--- config.mk ---
export PLATFORM = asap7
export DESIGN_NAME = branch_predictor
export DESIGN_NICKNAME = d
export VERILOG_FILES = /design/src/rtl/branch_predictor.sv
export SDC_FILE = /design/constraint.sdc
export NUM_CORES = 1
export LEC_CHECK = 0
export BUFFER_PORTS_ARGS = -buffer_cell BUFx2_ASAP7_75t_R
export CORE_MARGIN = 1
export CORE_UTILIZATION = 55
export CORNER = TC
export CTS_CLUSTER_DIAMETER = 30
export DETAILED_ROUTE_END_ITERATION = 8
export PLACE_DENSITY = 0.77
export REMOVE_ABC_BUFFERS = 1
export SKIP_LAST_GASP = 1
export SLEW_MARGIN = 20
export SYNTH_ARGS = -nofsm -noshare
export SYNTH_HDL_FRONTEND = slang
export SYNTH_SLANG_ARGS = --single-unit
--- constraint.sdc ---
# times in ps, capacitances in fF
create_clock -name clk -period 470 [get_ports clk]
set_input_delay 23.5 -clock clk [delete_from_list [all_inputs] [get_ports clk]]
set_output_delay 23.5 -clock clk [all_outputs]
set_load 5 [all_outputs]
--- src/rtl/branch_predictor.sv ---
// ---------------------------------------------------------------------------
// branch_predictor
//   Direct-mapped branch target buffer plus a saturating-counter pattern
//   history table. The table index is either bimodal (GHR_BITS = 0) or gshare
//   (PC index XOR global history). The fetch-side lookup is combinational.
//   Updates come from branches resolved in the MEMORY stage and are applied
//   on the rising clock edge. The block also keeps 32-bit performance
//   counters.
//
// Ports
//   clk, nrst        clock; asynchronous active-low reset
//   fetch_pc         PC being fetched
//   fetch_predict    predict taken at fetch_pc
//   fetch_target     predicted target (fetch_pc+4 on a BTB miss)
//   mem_branch       valid resolved control transfer in MEMORY
//   mem_uncond       resolved instruction is JAL/JALR
//   mem_pc           PC of the resolved instruction
//   mem_predict      direction originally predicted
//   mem_target       target originally predicted
//   mem_taken        resolved direction
//   mem_target_res   resolved target
//   mem_branch_miss  misprediction this cycle
//   mem_flush        flush request to the hazard unit
//   perf_branches    resolved-branch count (wraps)
//   perf_misses      misprediction count (wraps)
// ---------------------------------------------------------------------------
module branch_predictor #(
    parameter int BTB_ENTRIES = 16,
    parameter int CTR_BITS    = 2,
    parameter int GHR_BITS    = 0
) (
    input  logic        clk,
    input  logic        nrst,
    input  logic [31:0] fetch_pc,
    output logic        fetch_predict,
    output logic [31:0] fetch_target,
    input  logic        mem_branch,
    input  logic        mem_uncond,
    input  logic [31:0] mem_pc,
    input  logic        mem_predict,
    input  logic [31:0] mem_target,
    input  logic        mem_taken,
    input  logic [31:0] mem_target_res,
    output logic        mem_branch_miss,
    output logic        mem_flush,
    output logic [31:0] perf_branches,
    output logic [31:0] perf_misses
);

    localparam int IDX   = $clog2(BTB_ENTRIES);
    localparam int TAG_W = 30 - IDX;
    // The history register keeps at least one bit so that its declaration
    // stays legal in bimodal mode. In that mode it is held at zero.
    localparam int GW    = (GHR_BITS > 0) ? GHR_BITS : 1;
    localparam logic [CTR_BITS-1:0] CTR_INIT = CTR_BITS'((32'd1 << (CTR_BITS - 1)) - 32'd1);
    localparam logic [CTR_BITS-1:0] CTR_MAX  = {CTR_BITS{1'b1}};
    localparam logic [CTR_BITS-1:0] CTR_ZERO = {CTR_BITS{1'b0}};
    localparam logic [CTR_BITS-1:0] CTR_ONE  = CTR_BITS'(1'b1);

    // Saturating up/down step of a PHT counter
    function automatic logic [CTR_BITS-1:0] ctr_next(input logic [CTR_BITS-1:0] c,
                                                     input logic up);
        logic [CTR_BITS-1:0] n;
        if (up) begin
            n = (c == CTR_MAX) ? c : c + CTR_ONE;
        end else begin
            n = (c == CTR_ZERO) ? c : c - CTR_ONE;
        end
        return n;
    endfunction

    logic [BTB_ENTRIES-1:0] valid_r;
    logic [BTB_ENTRIES-1:0] uncond_r;
    logic [TAG_W-1:0]       tag_r    [BTB_ENTRIES];
    logic [31:0]            target_r [BTB_ENTRIES];
    logic [CTR_BITS-1:0]    pht_r    [BTB_ENTRIES];
    logic [GW-1:0]          ghr_r;

    logic [IDX-1:0]      fetch_idx_s, mem_idx_s, ghr_ext_s;
    logic [IDX-1:0]      fetch_pht_idx_s, mem_pht_idx_s;
    logic [TAG_W-1:0]    fetch_tag_s, mem_tag_s;
    logic                fetch_hit_s;
    logic [CTR_BITS-1:0] fetch_ctr_s;
    logic                miss_s;
    logic                unused_s;

    assign fetch_idx_s     = fetch_pc[IDX+1:2];
    assign fetch_tag_s     = fetch_pc[31:IDX+2];
    assign mem_idx_s       = mem_pc[IDX+1:2];
    assign mem_tag_s       = mem_pc[31:IDX+2];
    assign fetch_pht_idx_s = fetch_idx_s ^ ghr_ext_s;
    assign mem_pht_idx_s   = mem_idx_s ^ ghr_ext_s;
    // Instructions are word aligned, so PC bits [1:0] carry no information.
    assign unused_s        = ^{fetch_pc[1:0], mem_pc[1:0]};

    // Zero-extend the global history to the index width (zero in bimodal mode)
    always_comb begin
        ghr_ext_s = {IDX{1'b0}};
        if (GHR_BITS > 0) begin
            ghr_ext_s = IDX'(ghr_r);
        end else begin
            ghr_ext_s = {IDX{1'b0}};
        end
    end

    // Fetch-side lookup. The registered arrays are read here, so a
    // same-cycle update is only seen from the next cycle.
    always_comb begin
        fetch_hit_s   = valid_r[fetch_idx_s] && (tag_r[fetch_idx_s] == fetch_tag_s);
        fetch_ctr_s   = pht_r[fetch_pht_idx_s];
        fetch_predict = fetch_hit_s & (uncond_r[fetch_idx_s] | fetch_ctr_s[CTR_BITS-1]);
        if (fetch_hit_s) begin
            fetch_target = target_r[fetch_idx_s];
        end else begin
            fetch_target = fetch_pc + 32'd4;
        end
    end

    // Misprediction: the direction differs, or a taken prediction had the
    // wrong target
    always_comb begin
        miss_s = 1'b0;
        if (mem_branch) begin
            miss_s = (mem_predict != mem_taken) ||
                     (mem_taken && mem_predict && (mem_target != mem_target_res));
        end else begin
            miss_s = 1'b0;
        end
    end

    assign mem_branch_miss = miss_s;
    assign mem_flush       = miss_s;

    // Reset-bearing predictor state: valid/uncond bits, PHT, GHR, perf counters
    always_ff @(posedge clk or negedge nrst) begin
        if (!nrst) begin
            valid_r       <= {BTB_ENTRIES{1'b0}};
            uncond_r      <= {BTB_ENTRIES{1'b0}};
            ghr_r         <= {GW{1'b0}};
            perf_branches <= 32'd0;
            perf_misses   <= 32'd0;
            for (int i = 0; i < BTB_ENTRIES; i++) begin
                pht_r[i] <= CTR_INIT;
            end
        end else if (mem_branch) begin
            // Only conditional branches train direction and history.
            if (!mem_uncond) begin
                pht_r[mem_pht_idx_s] <= ctr_next(pht_r[mem_pht_idx_s], mem_taken);
                if (GHR_BITS > 0) begin
                    ghr_r <= GW'({ghr_r, mem_taken});
                end
            end
            // Not-taken resolutions never invalidate an entry.
            if (mem_taken) begin
                valid_r[mem_idx_s]  <= 1'b1;
                uncond_r[mem_idx_s] <= mem_uncond;
            end
            perf_branches <= perf_branches + 32'd1;
            if (miss_s) begin
                perf_misses <= perf_misses + 32'd1;
            end
        end
    end

    // Tag/target storage. These are guarded by the valid bits, so they need
    // no reset.
    always_ff @(posedge clk) begin
        if (mem_branch && mem_taken) begin
            tag_r[mem_idx_s]    <= mem_tag_s;
            target_r[mem_idx_s] <= mem_target_res;
        end
    end

endmodule

== Yosys cells after proc, flatten, opt, wreduce, memory -nomap -nowiden ==
Memories as Yosys holds them, arrays and structs flattened.
Index checks and enable logic that the tools add are counted.
Widths: inputs -> output; s select.

* Logic and storage cells: 79
* Bits in registers: 128
* Memories kept: 2
* Output and inout port bits: 99
* Input port bits: 134
* Bits in writable memories: 928

{| class="wikitable"
|+ Memories
! name !! words !! width !! read ports !! clocked after memory_dff !! wr ports !! line !! RTL
|-
| target_r || 16 || 32 || 1 || 0 || 1 || 75 || <nowiki>logic [31:0] target_r [BTB_ENTRIES];</nowiki>
|-
| tag_r || 16 || 26 || 1 || 0 || 1 || 74 || <nowiki>logic [TAG_W-1:0] tag_r [BTB_ENTRIES];</nowiki>
|}

* Bitwise logic cells: 6
* Equality and inequality tests: 4
* Reductions and logical operators: 11
* $lt $le $gt $ge: 6
* Muxes and demuxes: 25
* Add/sub/neg operators: 5

{| class="wikitable"
|+ Operators with widths
! cell !! number
|-
| $add 32x1->32 const B || 2
|-
| $add 32x3->32 const B || 1
|-
| $bwmux 32 || 1
|-
| $mux 32 || 1
|-
| $ne 32x32->1 || 1
|-
| $eq 26x26->1 || 1
|-
| $mux 2 || 10
|-
| $bmux 2 s4 || 2
|-
| $bwmux 16 || 1
|-
| $or 16x16->16 || 1
|-
| $ge 5x5->1 const B || 2
|-
| $lt 4x5->1 const B || 2
|-
| $not 4->5 || 2
|-
| $bmux 1 s4 || 2
|-
| $demux 2 s4 || 1
|-
| $logic_and 1x1->1 || 6
|-
| $mux 1 || 6
|-
| $reduce_and 2->1 || 3
|-
| $lt 5x1->1 const B || 1
|-
| $demux 1 s4 || 1
|-
| $ge 4x1->1 const B || 1
|-
| $add 2x1->2 const B || 1
|-
| $eq 2x2->1 const B || 1
|-
| $logic_not 2->1 || 1
|-
| 6 further kinds || 6
|}

== Depth between registers and ports, before layout ==
Gate-level depths: netlist (run 1).

* Depth after elaboration: 10
* Mapped depth: 15

== Worst setup path before layout (run 1) ==
No wires, ideal clock.

* Kind: register -> register
* Start point: register perf_branches[3]
* End point: register perf_branches[31]
* Data required time: 442.0 ps
* Slack: -12.3 ps
* Arrival: 454.3 ps
* Cell stages (with the launch flop): 10
* Cell sequence: DFFASRHQNx1 -> OR5x1 -> OR5x1 -> OR4x1 -> OR4x1 -> OR3x1 -> OR5x1 -> BUFx3 -> OR5x1 -> XNOR2x1

* Longest elaborated chain between the ends: 1

{| class="wikitable"
|+ RTL lines
! element !! line !! RTL
|-
| from (decl) || 46 || <nowiki>output logic [31:0] perf_branches,</nowiki>
|-
| from (signal assigned) || 158 || <nowiki>perf_branches <= perf_branches + 32'd1;</nowiki>
|-
| $add 32x1->32 || 158 ||
|}

No other way between the ends.
A chain may end at the register's enable or synchronous reset.

== Final worst setup path (run 1) ==
* Start point: memory tag_r[10][8] (netlist name)
* End point: output port fetch_target[9]

* Longest elaborated chain between the ends: 4

{| class="wikitable"
|+ RTL lines
! element !! line !! RTL
|-
| from (decl) || 74 ||
|-
| $mem_v2 16x26 || n/a ||
|-
| $eq 26x26->1 || 109 || <nowiki>fetch_hit_s = valid_r[fetch_idx_s] && (tag_r[fetch_idx_s] == fetch_tag_s);</nowiki>
|-
| $logic_and 1x1->1 || 109 ||
|-
| $mux 32 || 112 || <nowiki>if (fetch_hit_s) begin</nowiki>
|-
| to (decl) || 36 || <nowiki>output logic [31:0] fetch_target,</nowiki>
|}

No other way between the ends.

==> results.json, run 1 <==
{
  "status": "complete, but fails checks",
  "violations": "setup timing",
  "netlist_area_sq_um": 745,
  "final_nets": 6449,
  "ff_latch_area_sq_um": 319,
  "drt_iter0_drc": 1360,
  "ff2ff_path_depth": 8,
  "start_util_pct": 55.2,
  "tritoncts": "built",
  "min_from": "mem_pc[8]",
  "synth_largest_area_cell": "DFFHQNx1",
  "grt_pass1_wl_um": 26800,
  "multiInputGateArea_sq_um": 372,
  "start_kind": "register",
  "worst-setup-path-type": "reg2out",
  "ys_seq_area_share_pct": 42.8,
  "dpl.hpwl_um": 11400,
  "yosysTopAreaCellShare_pct": 36.3,
  "fp.dieH_um": 38.8,
  "grt_use_m3_pct": 27.9,
  "fin_ws_ps": -103,
  "final.period_utilization_pct": 122,
  "final-hold-violation-count": 0,
  "grt_use_m4_pct": 3.38,
  "cp_num_buf_inv": 3,
  "wl_per_cell_um": 2.70,
  "yosys_most_used_dff": "DFFHQNx1",
  "cts_sinks": 1056,
  "ant_nets": 0,
  "dieArea_sq_um": 1510,
  "first_global_vias": 47400,
  "worstReg2RegEnd": "perf_branches[30]$_DFFE_PN0P_",
  "async_flop_share_pct": 12.1,
  "grt_setup_unrepaired": "yes",
  "end_kind": "primary output",
  "slowest_stage": "OR4x2",
  "gp_congestion": 0.601,
  "grt_max_degree": 149,
  "n_fill_cell": 6807,
  "post_synth.cell_area_avg_sq_um": 0.128,
  "reg2reg_slack_ps": 12,
  "slew_headroom_pct": 26.7,
  "instances_no_fill": 6701,
  "finalPower_mw": 8.24,
  "max_cap_violations": 0,
  "powerDensity_nw_per_um2": 10000,
  "clkLatencyLatePin_ps": 114,
  "port_buffers": 230,
  "num_antenna_cells": 0,
  "routed_wirelength_um": 18100,
  "fin_skew_ps": 7.35,
  "synth_cells": 5841,
  "ctsHtreeMaxLevel": 2,
  "synth.most_common_cell": "AO21x1",
  "pin_count": 233,
  "fmax_mhz": 1750,
  "cp_cell_sequence": "NAND2x1 -> OA211x2 -> OR3x1 -> AND4x1 -> OR4x1 -> OR5x1 -> OR4x2 -> BUFx6f -> BUFx6f -> OR5x1 -> OA21x2 -> BUFx6f",
  "ys_types": 39,
  "hold_class": "in2reg",
  "clk_path_buf_depth": 3,
  "setup_viol": 33,
  "grt_use_total_pct": 13.9,
  "vdd_ir_drop_max_uv": 4490,
  "power_leakage_nw": 661,
  "final_util_pct": 60.8,
  "clk_pin_slew_ps": 19,
  "cts-buffers-inserted": 56,
  "reg2reg_from": "perf_branches[3]$_DFFE_PN0P_",
  "ys_seq_elements": 1056,
  "whs_path_depth": 5,
  "area_delta_synth_final_pct": 10.2,
  "gr-total-overflow": 0,
  "coreArea_sq_um": 1350,
  "slowest_delay_ps": 62,
  "setup_tns_ps": -2824,
  "synth.area.top_cells": "DFFHQNx1 (36%), AO21x1 (12%), NOR2x1 (9.8%)",
  "crit_family": "simple AND/OR/NAND/NOR gates",
  "synth.top_cells.by_count": "AO21x1 (1,040), DFFHQNx1 (928), NOR2x1 (834), NAND2x1 (506), BUFx2 (481)",
  "route.detailed.drc": 0,
  "cts_root_buffer": "BUFx8",
  "num_rows": 136,
  "die_w_um": 38.8,
  "cp.required_ps": 447,
  "viasPerCell": 8.05,
  "layout-drive-gt1-share_pct": 28.9,
  "pre_cts_ws_ps": -30.9,
  "min_to": "tag_r[3][2]$_DFFE_PP_",
  "busiest_layer": "M2",
  "crit_top_cell": "BUFx6f",
  "maxSlewViolCount": 0,
  "grt_util_m2_pct": 34.1,
  "crit_fanout": 6,
  "dr.pass1.iters": 6,
  "crit_arrival_ps": 549,
  "ys_warn_count": 1,
  "tightest_slew_ps": 235,
  "via_count": 53900,
  "crit_start": "tag_r[10][8]$_DFFE_PP_",
  "dp_cells": 6302,
  "fin_crit_ps": 573
}
power by group:
| part | switching (mW) | leakage [nW] | internal [mW] |
|---|---|---|---|
| Clock | 0.964 | 37.6 | 1.04 |
| Sequential | 0.463 | 236 | 3.62 |
| Combinational | 0.905 | 387 | 1.25 |
timing repair:
item / in CTS / in global routing
endpoints found under the setup margin: 33 / 33
pin swaps: 46 / 40
endpoints found under the hold margin: 1061 / 4
setup buffers: 22 / 16
hold buffers: 251 / 2
gates cloned: 5 / 1
sequential cells by signal (all words and copies together) (netlist names):
register and cells:
perf_branches 32, perf_misses 32, pht_r 32, tag_r 416, target_r 512, uncond_r 16, valid_r 16
final cells by class:
| cell class | instances | share of cell area [%] |
|---|---|---|
| Clock inverter | 21 | 0.291 |
| Tap cell | 341 | 1.21 |
| Tie cell | 128 | 0.682 |
| Clock buffer | 82 | 2.75 |
| Sequential cell | 1056 | 38.9 |
| Timing Repair Buffer | 783 | 8.59 |
| Inverter | 432 | 2.32 |
| Multi-Input combinational cell | 3858 | 45.3 |
tightest hold or removal path: stages:
cell and delay [ps]:
BUFx2 15, BUFx2 17, BUFx2 17, BUFx2 32
AO21x1 29
per-layer routing:
layer	wire, um	vias to the layer above
M3	8620	3717
M4	2460	347
M5	461	10
M6	9	2
M1	-	20300
M7	0	-
M2	6550	29600
cells in the final DEF (no fill, tap or decap), drive strengths merged, types with 87 or more instances in the layout:
| master | instances |
|---|---|
| INV | 451 |
| NAND2 | 506 |
| BUF | 865 |
| AO21 | 1040 |
| AND2 | 247 |
| DFFHQN | 928 |
| NOR2 | 834 |
| XNOR2 | 87 |
| DFFASRHQN | 128 |
| OR3 | 146 |
| OA211 | 377 |
| OA21 | 128 |
| TIEHI | 128 |
worst max-delay path by stage:
stage	to	slack [ps]	cells past startpoint
finish	fetch_target[9]	-103	12
global route	fetch_target[5]	-120	12
floorplan	fetch_target[30]	-491	9
CTS	fetch_target[3]	-106	11
global placement	fetch_target[11]	-25	13
detailed placement	fetch_target[3]	-31	13
cells by family after synthesis:
kind of cell	after synthesis	synth area share, %
adders and majority gates	2	0.0352
DFF	1056	42.8
buffers and inverters	926	7.40
and+or+nand+nor	1986	23.7
other	1	0.00587
xor gates and xnor gates	112	2.41
AOI/OAI and AO/OA	1758	23.6
per-stage QoR:
step,area (sq um),hold slack [ps]
2_1_floorplan,714,-3.17
3_3_place_gp,771,56.1
5_1_grt,821,0.933
4_1_cts,818,0.159
3_5_place_dp,771,56.4
6_report,821,8.20
Note: power is estimated with default switching activity, not from simulation.
==> inputs of run 2 (changes only) <==
- CORE_ASPECT_RATIO: not set -> 0.75
- PLACE_DENSITY: 0.77 -> 0.74
- clock period: 470 -> 565 ps (I/O delays scaled with it)
==> run 2 against run 1 <==
The flow finishes with violations (slew limit, setup timing). Clock skew up 3.3 ps. Count of clock-buffer cells in the layout rose by 10. Worst hold slack worse by 1.8 ps. Global-route usage rose by 0.056 points.
==> results.json, run 2 (synthesized netlist as in run 1, its figures left out) <==
{
  "p_sw_share_pct": 27.9,
  "cts-buffers-inserted": 54,
  "largest_reg_flops": 512,
  "fin_ws_ps": -45.8,
  "ctsHtreeMaxLevel": 2,
  "reg2reg_from": "perf_branches[3]$_DFFE_PN0P_",
  "dieArea_sq_um": 1510,
  "cts_root_buffer": "BUFx8",
  "maxSlewViolCount": 163,
  "grt_pass1_wl_um": 26600,
  "p_comb_share_pct": 25.4,
  "num_rows": 117,
  "worstReg2RegEnd": "perf_branches[30]$_DFFE_PN0P_",
  "viasPerCell": 8.18,
  "grt_setup_unrepaired": "yes",
  "clk_pin_slew_ps": 19,
  "setup_tns_ps": -498,
  "top_regs": "target_r: 512 flops, tag_r: 416 flops",
  "final_nets": 6328,
  "pin_count": 233,
  "largest-register": "target_r",
  "mostFrequentLayoutCell": "AO21x1",
  "crit_arrival_ps": 583,
  "clk_path_buf_depth": 3,
  "end_kind": "primary output",
  "hold_class": "in2reg",
  "whs_path_depth": 4,
  "crit_fanout": 168,
  "p_sw_mw": 1.91,
  "ff2ff_path_depth": 8,
  "gp_congestion": 0.602,
  "wl_per_cell_um": 2.78,
  "worst-setup-path-type": "in2out",
  "start_util_pct": 55.6,
  "grt_max_degree": 169,
  "vdd_ir_drop_max_uv": 4830,
  "dr.pass1.iters": 6,
  "die_w_um": 44.5,
  "min_from": "mem_target_res[18]",
  "num_antenna_cells": 0,
  "cp.required_ps": 537,
  "violations": "slew limit, setup timing",
  "fin_skew_ps": 10.6,
  "powerDensity_nw_per_um2": 8440,
  "p_int_mw": 4.92,
  "status": "complete, but fails checks",
  "final_cell_mix": "AO21x1 (1,040), DFFHQNx1 (928), NOR2x1 (834), NAND2x1 (506), BUFx2 (457)",
  "slew_headroom_pct": -38.8,
  "min_to": "target_r[3][18]$_DFFE_PP_",
  "coreArea_sq_um": 1340,
  "pwr-share-clk_pct": 24.9,
  "fp.dieH_um": 33.9,
  "clkLatencyLatePin_ps": 112,
  "layout-drive-gt1-share_pct": 27.5,
  "cts_sinks": 1056,
  "first_global_vias": 46200,
  "area_delta_synth_final_pct": 8.53,
  "gr-total-overflow": 0,
  "routed_wirelength_um": 18200,
  "tritoncts": "built",
  "via_count": 53400,
  "drt_iter0_drc": 1494,
  "reg2reg_slack_ps": 38,
  "final-hold-violation-count": 0,
  "max_cap_violations": 0,
  "fmax_mhz": 1640,
  "grt_use_total_pct": 14.0,
  "ant_nets": 0,
  "dpl.hpwl_um": 10900,
  "fin_crit_ps": 611,
  "port_buffers": 230,
  "setup_viol": 23,
  "final.period_utilization_pct": 108,
  "power_leakage_nw": 646,
  "pwr-share-seq_pct": 49.7,
  "tightest_slew_ps": 444,
  "route.detailed.drc": 0,
  "pre_cts_ws_ps": 6.31,
  "start_kind": "input pin"
}
==> run 2: final cells by class <==
| cell class | count | area [sq um] |
|---|---|---|
| tie cells | 128 | 5.60 |
| flip-flops and latches | 1056 | 319 |
| clock buffers | 92 | 24.3 |
| well taps | 293 | 8.54 |
| multi-input cells | 3858 | 372 |
| inverters | 432 | 19.0 |
| clock inverters | 9 | 1.14 |
| fillers | 6779 | 532 |
| repair buffers | 664 | 59.2 |
==> run 2: routing by layer <==
metal | GRT usage [%] | vias up | routed length, um
M3 | 28.3 | 3649 | 8670
M1 | - | 20000 | -
M2 | 34.5 | 29300 | 6790
M6 | 0 | 2 | 4
M4 | 2.88 | 374 | 2270
M5 | 2.39 | 6 | 437
M7 | 0 | - | 0
==> run 2: critical path, stage by stage <==
cell and delay [ps]:
BUFx8 24, BUFx6f 37, BUFx6f 31, BUFx24 46, OA211x2 95, OR3x1 33, OA211x2 39, NOR2x1 22
AND4x1 38, AOI21x1 12, BUFx3 26
==> run 2: timing repair <==
action	CTS	global route
setup buffers	20	3
gates cloned	3	3
pin swaps	9	21
hold buffers	250	0
setup endpoints to repair	23	33
endpoints found under the hold margin	1040	0
==> run 2: worst max-delay path by stage <==
stage / start / end / slack (ps) / cells after the start
3_3_place_gp: fetch_pc[3] / fetch_target[5] / 10 / 13
4_1_cts: tag_r[2][8]$_DFFE_PP_ / fetch_target[5] / -26 / 11
6_report: fetch_pc[2] / fetch_target[2] / -46 / 11
3_5_place_dp: fetch_pc[3] / fetch_target[5] / 6 / 13
2_1_floorplan: fetch_pc[2] / fetch_target[30] / -405 / 9
5_1_grt: tag_r[2][8]$_DFFE_PP_ / fetch_target[5] / -42 / 12
==> run 2: per-stage QoR <==
step	hold WS, ps	utilization [%]	std cells	total power, mW	area [sq um]
final	6.43	60.3	6532	6.83	809
after global routing	1.74	60.3	6532	7.00	809
after CTS	0.0720	60.1	6524	6.82	806
after detailed placement	55.5	56.6	6150	5.11	759
after global placement	55.9	56.6	6147	5.09	758
after floorplan	1.58	-	5474	4.81	714
==> run 2: power groups by stage <==
stage / combinational (mW) / sequential (mW) / clock, mW
after floorplan: 1.39 / 3.43 / 0
after global placement: 1.63 / 3.46 / 0
after detailed placement: 1.64 / 3.47 / 0
after CTS: 1.72 / 3.40 / 1.70
after global routing: 1.81 / 3.42 / 1.76
final: 1.73 / 3.40 / 1.70
